`config.mk`:
```
export PLATFORM = asap7
export DESIGN_NAME = accum_control_fsm
export DESIGN_NICKNAME = d
export VERILOG_FILES = /design/src/rtl/accum_control_fsm.sv
export SDC_FILE = /design/constraint.sdc
export NUM_CORES = 1
export LEC_CHECK = 0
export BUFFER_PORTS_ARGS = -buffer_cell BUFx2_ASAP7_75t_R
export CORE_MARGIN = 0.5
export CORE_UTILIZATION = 54
export CORNER = BC
export CTS_CLUSTER_DIAMETER = 8
export CTS_CLUSTER_SIZE = 12
export DETAILED_ROUTE_END_ITERATION = 12
export GPL_TIMING_DRIVEN = 0
export PLACE_DENSITY = 0.89
export SYNTH_ARGS = -nofsm -noshare
export SYNTH_HDL_FRONTEND = slang
export SYNTH_SLANG_ARGS = --single-unit
```
`constraint.sdc`:
```
# times in ps, capacitances in fF
create_clock -name CLK -period 230 [get_ports CLK]
set_input_delay 11.5 -clock CLK [delete_from_list [all_inputs] [get_ports CLK]]
set_output_delay 11.5 -clock CLK [all_outputs]
set_load 0.5 [all_outputs]
```
`src/rtl/accum_control_fsm.sv`:
```
// accum_control_fsm: multi-cycle fetch/decode/memory/execute control for the 16-bit accumulator datapath.
// Define CTRL_PERF_COUNTER_EN to add the CycleCount/InstrCount performance counters.
module accum_control_fsm #(
  parameter int OPCODE_W = 4,
  parameter int TIMEOUT = 255
`ifdef CTRL_PERF_COUNTER_EN
  ,
  parameter int CNT_W = 32
`endif
) (
  input  logic                CLK,
  input  logic                Reset,
  input  logic [OPCODE_W-1:0] Opcode,
  input  logic                MemReady,
  input  logic                BranchResult,
  input  logic                Ble,
  output logic [2:0]          ALUOp,
  output logic [1:0]          AccSrc,
  output logic                IorD,
  output logic                MemRead,
  output logic                MemWrite,
  output logic                IRWrite,
  output logic                PCWrite,
  output logic                PCSource,
  output logic                AccWrite,
  output logic                Halted,
  output logic                Illegal
`ifdef CTRL_PERF_COUNTER_EN
  ,
  output logic [CNT_W-1:0]    CycleCount,
  output logic [CNT_W-1:0]    InstrCount
`endif
);
  typedef enum logic [2:0] {FETCH, DECODE, MEMRD, MEMWR, EXEC, BRANCH, JUMP, HALT} state_t;
  localparam int TW = TIMEOUT > 0 ? $clog2(TIMEOUT + 1) : 1;
  localparam logic [OPCODE_W-1:0] OP_ADD = OPCODE_W'(0);
  localparam logic [OPCODE_W-1:0] OP_SUB = OPCODE_W'(1);
  localparam logic [OPCODE_W-1:0] OP_RSUB = OPCODE_W'(2);
  localparam logic [OPCODE_W-1:0] OP_LOADI = OPCODE_W'(3);
  localparam logic [OPCODE_W-1:0] OP_LOAD = OPCODE_W'(4);
  localparam logic [OPCODE_W-1:0] OP_STORE = OPCODE_W'(5);
  localparam logic [OPCODE_W-1:0] OP_BEQ = OPCODE_W'(6);
  localparam logic [OPCODE_W-1:0] OP_BLE = OPCODE_W'(7);
  localparam logic [OPCODE_W-1:0] OP_JUMP = OPCODE_W'(8);
  localparam logic [OPCODE_W-1:0] OP_HALT = OPCODE_W'(15);
  state_t state, next;
  logic [TW-1:0] wait_cnt;
  logic illegal_q, set_illegal, is_alu, mem_state, timeout, take;
  assign is_alu = Opcode == OP_ADD || Opcode == OP_SUB || Opcode == OP_RSUB;
  assign mem_state = state == FETCH || state == MEMRD || state == MEMWR;
  assign timeout = TIMEOUT != 0 && mem_state && !MemReady && wait_cnt == TW'(TIMEOUT - 1);
  assign take = (Opcode == OP_BEQ && BranchResult) || (Opcode == OP_BLE && Ble);
  assign Illegal = illegal_q;
  always_comb begin
    next = state;
    set_illegal = 1'b0;
    ALUOp = 3'd0;
    AccSrc = 2'd0;
    IorD = 1'b0;
    MemRead = 1'b0;
    MemWrite = 1'b0;
    IRWrite = 1'b0;
    PCWrite = 1'b0;
    PCSource = 1'b0;
    AccWrite = 1'b0;
    Halted = 1'b0;
    case (state)
      FETCH: begin
        MemRead = 1'b1;
        if (MemReady) begin
          IRWrite = 1'b1;
          PCWrite = 1'b1;
          next = DECODE;
        end
      end
      DECODE: begin
        case (Opcode)
          OP_ADD, OP_SUB, OP_RSUB, OP_LOAD: next = MEMRD;
          OP_STORE: next = MEMWR;
          OP_LOADI: next = EXEC;
          OP_BEQ, OP_BLE: next = BRANCH;
          OP_JUMP: next = JUMP;
          OP_HALT: next = HALT;
          default: begin
            next = HALT;
            set_illegal = 1'b1;
          end
        endcase
      end
      MEMRD: begin
        MemRead = 1'b1;
        IorD = 1'b1;
        if (MemReady) begin
          AccWrite = Opcode == OP_LOAD;
          AccSrc = Opcode == OP_LOAD ? 2'd1 : 2'd0;
          next = is_alu ? EXEC : FETCH;
        end
      end
      MEMWR: begin
        MemWrite = 1'b1;
        IorD = 1'b1;
        if (MemReady) next = FETCH;
      end
      EXEC: begin
        AccWrite = 1'b1;
        AccSrc = Opcode == OP_LOADI ? 2'd2 : 2'd0;
        ALUOp = Opcode == OP_SUB ? 3'd1 : Opcode == OP_RSUB ? 3'd2 : 3'd0;
        next = FETCH;
      end
      BRANCH: begin
        PCWrite = take;
        PCSource = take;
        next = FETCH;
      end
      JUMP: begin
        PCWrite = 1'b1;
        PCSource = 1'b1;
        next = FETCH;
      end
      HALT: Halted = 1'b1;
    endcase
    // The timed-out access keeps its strobes for this cycle; they drop once HALT is entered.
    if (timeout) begin
      next = HALT;
      set_illegal = 1'b1;
    end
    // Reset is asynchronous, so strobes must drop the moment it rises, not at the next edge.
    if (Reset) begin
      ALUOp = 3'd0;
      AccSrc = 2'd0;
      IorD = 1'b0;
      MemRead = 1'b0;
      MemWrite = 1'b0;
      IRWrite = 1'b0;
      PCWrite = 1'b0;
      PCSource = 1'b0;
      AccWrite = 1'b0;
      Halted = 1'b0;
    end
  end
  always_ff @(posedge CLK or posedge Reset) begin
    if (Reset) begin
      state <= FETCH;
      wait_cnt <= '0;
      illegal_q <= 1'b0;
    end else begin
      state <= next;
      wait_cnt <= (mem_state && !MemReady) ? wait_cnt + 1'b1 : '0;
      illegal_q <= illegal_q | set_illegal;
    end
  end
`ifdef CTRL_PERF_COUNTER_EN
  always_ff @(posedge CLK or posedge Reset) begin
    if (Reset) begin
      CycleCount <= '0;
      InstrCount <= '0;
    end else begin
      if (state != HALT) CycleCount <= CycleCount + 1'b1;
      if (next == FETCH && state != FETCH) InstrCount <= InstrCount + 1'b1;
    end
  end
`endif
endmodule

```
==> results of run 1 <==
==> stage by stage <==
stage | cell area (um^2) | setup WS [ps]
final | 16.04 | 36.55
after global routing | 16.04 | 31.14
after CTS | 16.04 | 36.62
after detailed placement | 15.75 | 49.42
after global placement | 15.75 | 51.04
after floorplan | 13.44 | 55.80
==> critical path, cell delays in order, from the launching register on <==
cell         delay (ps)
DFFASRHQNx1          41
BUFx4f               19
NOR2x1               15
AND3x1               22
AND3x1               23
AND3x1               19
BUFx2                13
==> area by class of cell <==
type | instances | area share
inverters | 13 | 0.03818
plain buffers | 8 | 0.05545
tie cells | 13 | 0.03545
multi-input cells | 68 | 0.4255
repair buffers | 19 | 0.08636
flip-flops and latches | 12 | 0.2836
clock buffers | 3 | 0.01364
well taps | 34 | 0.06182
==> power by group through the flow <==
stage	Combinational [uW]	Sequential [uW]	Clock, uW
detailed placement	186	95.6	0
global route	195	95.0	42.6
floorplan	158	94.1	0
CTS	187	94.0	41.2
global placement	184	95.7	0
finish	187	94.1	40.6
==> cells by family after synthesis <==
| group | after synthesis | share of synthesized area |
|---|---|---|
| AO/OA/AOI/OAI | 15 | 0.1271 |
| XOR/XNOR | 2 | 0.02475 |
| buffers and inverters | 21 | 0.1159 |
| flip-flops | 12 | 0.3510 |
| other | 2 | 0.006749 |
| AND/OR/NAND/NOR | 51 | 0.3746 |
==> flip-flops by register name, indices dropped and copies added, names as in the netlist <==
| signal | count |
|---|---|
| Illegal | 1 |
| state | 3 |
| wait_cnt | 8 |
==> routing by layer <==
metal	vias to the layer above	wire length, um	global-route usage
M4	13	25	0.02815
M1	402	-	-
M6	0	0	0
M2	541	79	0.2005
M5	0	5	0.02270
M3	82	116	0.1703
M7	-	0	0
==> synthesized netlist by cell type (2+ instances only) <==
cell | instances | share of area
BUFx6f | 2 | 0.022
OA21x2 | 3 | 0.024
BUFx4f | 3 | 0.027
INVx1 | 11 | 0.037
DFFASRHQNx1 | 12 | 0.35
NAND2x1 | 7 | 0.047
NOR2x1 | 3 | 0.020
OR2x2 | 4 | 0.027
AND2x2 | 7 | 0.047
AO221x1 | 2 | 0.022
OA211x2 | 3 | 0.027
AND3x1 | 15 | 0.10
AND4x1 | 3 | 0.024
BUFx3 | 2 | 0.013
AO21x1 | 4 | 0.027
OR3x1 | 6 | 0.040
XOR2x2 | 2 | 0.025
==> how the worst max path moves through the flow <==
stage	start	end	slack (ps)	depth (start not counted)
after global placement	wait_cnt[0]	wait_cnt[7]	51	4
after detailed placement	wait_cnt[0]	wait_cnt[7]	49	4
final	state[2]	ALUOp[1]	37	6
after CTS	state[2]	ALUOp[1]	37	6
after global routing	state[0]	PCSource	31	6
after floorplan	wait_cnt[0]	wait_cnt[7]	56	4
==> what timing repair did <==
| item | CTS | global route |
|---|---|---|
| hold buffers | 1 | 0 |
| endpoints found under the hold margin | 12 | 0 |
| gates resized for setup | 0 | 0 |
==> run summary, run 1 <==
status: completed
Static Leakage: 0.008412 uW
Syn Area/Cell: 0.1258 um^2
gate count of the mapped netlist: 103
Die X: 5.899 um
Max FO, Critical Path: 9
commonest non-fill, non-tap cell in the layout: BUFx2
Cell Area, Synth: 12.96 um^2
Die ar.: 34.80 um^2
PortBufs: 18
Max Slew Vio Count: 0
wire length per cell: 1.329 um
final hold viol count: 0
H-Tree Depth: 1
FMAX: 5169 MHz
gpl congestion: 0.4722
VDD IR max: 9717 uV
CTS tree: built
# nets final: 147
final core occ: 0.7270
skew final: 1.678 ps
total of warnings raised by yosys: 1
Area Growth Syn to Fin: 23.73%
largest net degree at the start of global routing: 16
class of the worst hold path: input port to async pin
Post-synth ARST share: 1.000
Max Cap Viol: 0
worst r2r src: wait_cnt[0]
Critical Path AT: 182 ps
FP Rows: 17
Die Y-Extent: 5.899 um
drt drc: 0
Slew @ Worst Pin: 45.03 ps
Antenna Cells: 0
first-pass GRT wire length: 389 um
1st-iter DRT viols: 29
CTS clock-pin slew for the worst setup and hold paths: 15 ps
Power, Total: 321.8 uW
CTS buffer count: 3
RSZ-0062 raised after global routing: no
dpl hpwl: 176.1 um
internal power: 196.5 uW
Post-Route WL: 226 um
FF/Latch Area: 4.549 um^2
CP required: 219 ps
Layout Cells excl Fill: 170
register share of total power: 0.292
Logic pwr share: 0.582
Core Region: 22.06 um^2
part of the cycle the worst path needs: 0.8411
Via Count: 1,038
Crit. End Element: output port
Hold Worst Slack: 3.938 ps
Net Sw Frac: 0.3894
root buffer cell: BUFx2
vias in the first global route: 962
worst-case clock buffer depth: 2
post-route minimum period: 193.5 ps
pwr/cell area: 20,070 mW/mm^2
register bit total from synthesis: 12
crit path kind: flop to output port
Synth cell types: 31
fillcell total: 126
worst relative slew slack: 0.8593
r2r endpoint: wait_cnt[7]
CTS Sinks: 12
1st-pass router iterations: 2
register area share after synthesis: 0.3510
vias per cell: 6.106
Starting Density: 0.5876
Post-synth top flop: DFFASRHQNx1
area used by multi-input combinational logic: 6.823 um^2
io pins: 23
switching power total: 125.3 uW
startpoint types: flop
Final setup viols: 0
clock network power share: 0.126
worst skew pair latency: 29 ps
Detail Route Antenna Nets: 0
post-CTS setup buffer count: 0
flop-to-flop setup slack: 46 ps
Overflow after GRT: 0
setup TNS: 0 ps
GRT Overall Usage: 0.08574
FF-to-FF path depth: 4
share of post-route cells with drive strength above 1: 0.3971
commonest non-fill, non-tap cells in the layout: BUFx2, AND3x1, DFFASRHQNx1, TIEHIx1, INVx1
dpl cells: 166
No activity file was read; power rests on OpenSTA's default activity.
==> inputs of run 2 (changes only) <==
--- a/config.mk
+++ b/config.mk
@@ -5,15 +5,16 @@
 export SDC_FILE = /design/constraint.sdc
 export NUM_CORES = 1
 export LEC_CHECK = 0
+export ABC_AREA = 1
 export BUFFER_PORTS_ARGS = -buffer_cell BUFx2_ASAP7_75t_R
 export CORE_MARGIN = 0.5
-export CORE_UTILIZATION = 54
+export CORE_UTILIZATION = 50
 export CORNER = BC
 export CTS_CLUSTER_DIAMETER = 8
 export CTS_CLUSTER_SIZE = 12
 export DETAILED_ROUTE_END_ITERATION = 12
 export GPL_TIMING_DRIVEN = 0
-export PLACE_DENSITY = 0.89
+export PLACE_DENSITY = 0.86
 export SYNTH_ARGS = -nofsm -noshare
 export SYNTH_HDL_FRONTEND = slang
 export SYNTH_SLANG_ARGS = --single-unit
==> constraint.sdc (replaced) <==
# times in ps, capacitances in fF
create_clock -name CLK -period 161 [get_ports CLK]
set_input_delay 8.05 -clock CLK [delete_from_list [all_inputs] [get_ports CLK]]
set_output_delay 8.05 -clock CLK [all_outputs]
set_load 0.5 [all_outputs]
==> run summary, run 2 <==
Post-synth ARST share: 1.000
1st-iter DRT viols: 38
M2 Routed Length: 94 um
Yosys top cell area share: 0.3062
VDD IR max: 19,910 uV
placed cell areas: 17.89 um^2
Max Cap Viol: 0
cell mode on critical path: NOR2x1
worst skew pair latency: 30 ps
dpl hpwl: 204.1 um
Final setup viols: 15
worst-path cell chain: INVx3, NAND2x2, NOR2x1, AOI21x1, NOR2x1, BUFx3
Detail Route Antenna Nets: 0
Area contributors post-synth: DFFASRHQNx1, NAND2x1, NOR2x1
Max FO, Critical Path: 6
class of the worst hold path: input port to async pin
post-route minimum period: 173.8 ps
WL M3: 157 um
final hold viol count: 0
Max stage delay on crit path: 54 ps
gate count of the mapped netlist: 123
gpl congestion: 0.5211
part of the cycle the worst path needs: 1.080
DR WL M4: 21 um
FMAX: 5754 MHz
CTS clock-pin slew for the worst setup and hold paths: 16 ps
# nets final: 182
H-Tree Depth: 1
FF/Latch Area: 4.549 um^2
Synth cell types: 26
setup TNS: -93.39 ps
register area share after synthesis: 0.3062
Critical Path AT: 166 ps
root buffer cell: BUFx2
largest net degree at the start of global routing: 19
drt drc: 0
skew final: 1.957 ps
largest register by flop count: wait_cnt
Post-synth top flop: DFFASRHQNx1
Static Leakage: 0.01122 uW
Die Y-Extent: 6.451 um
Worst path top cell family by delay: flip-flops
Syn Area/Cell: 0.1208 um^2
max reg flops: 8
GRT Overall Usage: 0.08507
Via Count: 1,179
commonest non-fill, non-tap cell in the layout: BUFx3
area used by multi-input combinational logic: 9.025 um^2
FP Rows: 20
Die X: 6.451 um
Cell Area, Synth: 14.86 um^2
status: finished, violations left
failing checks: negative setup slack
worst-case clock buffer depth: 2
Crit. End Element: output port
Antenna Cells: 0
vias in the first global route: 1,119
CTS Sinks: 12
CTS tree: built
CTS buffer count: 3
Area Growth Syn to Fin: 35.03%
WP buf/inv: 2
Synth area leader: DFFASRHQNx1
Starting Density: 0.5095
Final Cell Area: 20.06 um^2
Die ar.: 41.62 um^2
Core Region: 29.16 um^2
pwr/cell area: 32,900 mW/mm^2
Slew @ Worst Pin: 57.44 ps
io pins: 23
CP required: 153 ps
PortBufs: 19
fin worst setup slack: -12.81 ps
register bit total from synthesis: 12
Post-Route WL: 281 um
share of post-route cells with drive strength above 1: 0.3509
crit path kind: flop to output port
commonest non-fill, non-tap cells in the layout: BUFx3, NOR2x1, NAND2x1, BUFx2, INVx1
total of warnings raised by yosys: 1
first-pass GRT wire length: 457 um
fillcell total: 148
RSZ-0062 raised after global routing: yes
vias per cell: 5.588
Crit-path slowest cell: DFFASRHQNx1
1st-pass router iterations: 2
commonest cells in the netlist: NAND2x1, NOR2x1, INVx1
wire length per cell: 1.332 um
startpoint types: flop
worst relative slew slack: 0.8205
Max Slew Vio Count: 0
Overflow after GRT: 0
[run 2: cell types whose count changed after synthesis, sizes merged, moves of 6 or more]
cell / previous run / this run
AOI21: 1 / 7
AND3: 16 / 7
INV: 13 / 20
NAND3: 0 / 6
NOR2: 3 / 21
NAND2: 7 / 22
AND2: 8 / 2
OAI21: 1 / 10
[run 2: cell families after synthesis]
| family | after synthesis | share of synthesized area |
|---|---|---|
| AND/OR/NAND/NOR | 64 | 0.4338 |
| buffers and inverters | 25 | 0.09715 |
| flip-flops | 12 | 0.3062 |
| other | 2 | 0.005888 |
| AO/OA/AOI/OAI | 20 | 0.1570 |
[run 2: layout make-up]
type                            instances  share of cell area
Multi-Input combinational cell         84              0.4499
Tie cell                               13             0.02834
Inverter                               20             0.05160
Tap cell                               40             0.05814
Sequential cell                        12              0.2267
Clock buffer                            3             0.01090
Buffer                                  5             0.02544
Timing Repair Buffer                   34              0.1490
[run 2: worst paths after layout]
kind	start	endpoint	slack, ps	cells past startpoint
worst max-delay path	state[0]	PCSource	-13	6
worst min-delay path	Reset	Illegal	1	3
worst max register to register	state[0]	wait_cnt[5]	-9	7
worst min register to register	Illegal	Illegal	41	1
max in group asynchronous	Reset	state[1]	146	3
min in group CLK	MemReady	state[0]	10	4
[run 2: metal layers]
layer  share of wire  global-route usage
M2              0.33              0.1803
M3              0.56              0.1829
M4             0.075             0.02026
M5             0.028             0.03122
M6                 0                   0
M7                 0                   0
[run 2: power by group]
group	switching, uW	total [uW]	leakage [uW]	internal (uW)
Combinational	246	463	0.00981	217
Sequential	23.0	136	0.00127	113
Clock	35.9	61.2	0.000130	25.2
Total	304	660	0.0112	356
[run 2: stage by stage]
stage	std cells	setup WS, ps	hold WS, ps	power, uW	utilization
after CTS	206	-11.05	0.9596	578.9	0.6575
final	211	-12.81	0.9611	660.0	0.6880
after floorplan	134	6.776	5.236	399.3	-
after detailed placement	193	-4.675	20.60	443.3	0.6135
after global placement	193	-3.949	20.05	439.4	0.6135
after global routing	211	-17.85	1.276	680.1	0.6880
[run 2: repair_timing]
item / 4_1_cts / 5_1_grt
endpoints found under the setup margin: 11 / 12
gates resized for setup: 6 / 15
setup buffers: 9 / 5
endpoints found under the hold margin: 12 / 0
pin swaps: 3 / 14
hold buffers: 1 / 0
[run 2: worst min-delay path, delay by kind of cell]
family                 cells  cell delay, ps
buffers and inverters      3              45
==> inputs of run 3 (changes only) <==
--- a/config.mk
+++ b/config.mk
@@ -8,13 +8,13 @@
 export ABC_AREA = 1
 export BUFFER_PORTS_ARGS = -buffer_cell BUFx2_ASAP7_75t_R
 export CORE_MARGIN = 0.5
-export CORE_UTILIZATION = 50
+export CORE_UTILIZATION = 55
 export CORNER = BC
 export CTS_CLUSTER_DIAMETER = 8
 export CTS_CLUSTER_SIZE = 12
 export DETAILED_ROUTE_END_ITERATION = 12
 export GPL_TIMING_DRIVEN = 0
-export PLACE_DENSITY = 0.86
+export PLACE_DENSITY = 0.9
 export SYNTH_ARGS = -nofsm -noshare
 export SYNTH_HDL_FRONTEND = slang
 export SYNTH_SLANG_ARGS = --single-unit
==> constraint.sdc (replaced) <==
# times in ps, capacitances in fF
create_clock -name CLK -period 215 [get_ports CLK]
set_input_delay 10.75 -clock CLK [delete_from_list [all_inputs] [get_ports CLK]]
set_output_delay 10.75 -clock CLK [all_outputs]
set_load 0.5 [all_outputs]
==> run summary, run 3 (synthesis gave the netlist of run 2 again) <==
final hold viol count: 0
Area Growth Syn to Fin: 23.16%
Slew @ Worst Pin: 56.60 ps
CTS tree: built
Overflow after GRT: 0
io pins: 23
commonest non-fill, non-tap cells in the layout: BUFx2, NOR2x1, NAND2x1
Die Y-Extent: 6.197 um
CTS clock-pin slew for the worst setup and hold paths: 17 ps
Die X: 6.197 um
Net Sw Frac: 0.4876
worst relative slew slack: 0.8231
CP required: 204 ps
1st-pass router iterations: 2
Final setup viols: 0
Antenna Cells: 0
Core Region: 26.32 um^2
PortBufs: 19
register share of total power: 0.254
max reg flops: 8
WP buf/inv: 3
switching power total: 194.8 uW
Starting Density: 0.5645
VDD IR max: 8776 uV
Static Leakage: 0.009113 uW
GRT Overall Usage: 0.09400
1st-iter DRT viols: 11
Post-Route WL: 250 um
Max stage delay on crit path: 44 ps
vias per cell: 5.602
startpoint types: flop
first-pass GRT wire length: 436 um
CTS buffer count: 3
worst-path cell chain: BUFx6f, INVx4, AND4x1, NAND2x1, NOR3x1, BUFx2
FMAX: 5495 MHz
# nets final: 168
FP Rows: 19
internal power: 204.7 uW
root buffer cell: BUFx2
wire length per cell: 1.276 um
skew final: 2.346 ps
Crit-path slowest cell: DFFASRHQNx1
largest register by flop count: wait_cnt
Max Cap Viol: 0
share of post-route cells with drive strength above 1: 0.2595
largest net degree at the start of global routing: 19
commonest non-fill, non-tap cell in the layout: BUFx2
Max Slew Vio Count: 0
dpl hpwl: 212.8 um
class of the worst hold path: input port to async pin
status: completed
part of the cycle the worst path needs: 0.8464
Die ar.: 38.40 um^2
Critical Path AT: 171 ps
Max FO, Critical Path: 7
setup TNS: 0 ps
RSZ-0062 raised after global routing: no
Logic pwr share: 0.579
Worst path top cell family by delay: simple AND/OR/NAND/NOR gates
Power, Total: 399.5 uW
crit path kind: flop to output port
post-CTS setup buffer count: 0
gpl congestion: 0.4961
worst-case clock buffer depth: 2
post-route minimum period: 182.0 ps
CTS Sinks: 12
drt drc: 0
Via Count: 1,098
pwr/cell area: 21,840 mW/mm^2
worst skew pair latency: 30 ps
vias in the first global route: 1,086
H-Tree Depth: 1
Detail Route Antenna Nets: 0
fillcell total: 151
clock network power share: 0.168
Crit. End Element: output port
run 3: cell count changes in the layout (fill, tap and decap cells not counted):
cell / before / now
NOR2x1: 17 / 19
BUFx2: 17 / 26
BUFx3: 20 / 1
INVx1: 15 / 16
NAND2x2: 5 / 3
BUFx6f: 5 / 1
AND3x1: 6 / 7
INVx3: 1 / 2
NAND2x1: 17 / 19
INVx2: 2 / 1
NOR2x2: 4 / 2
AND3x2: 1 / 0
BUFx8: 0 / 1
INVx5: 1 / 0
run 3: final timing paths:
kind                           from  depth (start not counted)           to  slack, ps
max                        state[2]                          6     ALUOp[0]         33
min reg2reg                 Illegal                          1      Illegal         40
max in group asynchronous     Reset                          3  wait_cnt[7]        197
min in group CLK           MemReady                          4     state[0]         13
max reg2reg                state[0]                          7     state[0]         46
min                           Reset                          3  wait_cnt[6]          3
run 3: area by class of cell:
type | instances | area [um^2] | share of cell area
Buffer | 5 | 0.4520 | 0.02470
Clock buffer | 4 | 0.3937 | 0.02151
Inverter | 20 | 0.9914 | 0.05418
Multi-Input combinational cell | 84 | 8.777 | 0.4797
Sequential cell | 12 | 4.549 | 0.2486
Tap cell | 38 | 1.108 | 0.06056
Tie cell | 13 | 0.5686 | 0.03108
Timing Repair Buffer | 20 | 1.458 | 0.07968
run 3: per-layer routing:
layer	global-route usage	routed length, um	part of all wire
M7	0	0	0
M6	0	0	0
M5	0.03981	9	0.036
M4	0.009379	16	0.064
M3	0.2131	139	0.56
M2	0.1944	86	0.34
run 3: repair_timing:
action / CTS / global route
hold buffers: 1 / 0
resized for setup: 0 / 0
hold endpoints to repair: 12 / 0
run 3: worst register-to-register path, stage delays in order (launching register included):
cell         delay [ps]
DFFASRHQNx1          56
INVx3                21
NAND2x2              12
NAND2x2              21
INVx3                16
NOR2x1               13
OAI21x1              10
NAND2x1               8
run 3: power by group through the flow:
stage / Combinational (uW) / Sequential [uW] / Clock [uW]
after detailed placement: 231 / 103 / 0
after floorplan: 197 / 102 / 0
after global placement: 227 / 103 / 0
after global routing: 242 / 102 / 70.5
after CTS: 232 / 101 / 67.7
final: 231 / 101 / 66.9
run 3: per-stage QoR:
stage               worst slack, ps  cell area (um^2)  utilization  std cells  hold slack (ps)
finish                        33.02             18.30       0.6953        196            2.790
global placement              50.23             17.83       0.6776        191            22.64
CTS                           34.36             18.30       0.6953        196            3.002
global route                  27.62             18.30       0.6953        196            2.573
detailed placement            47.97             17.83       0.6776        191            22.60
floorplan                     60.78             15.34            -        134            7.936
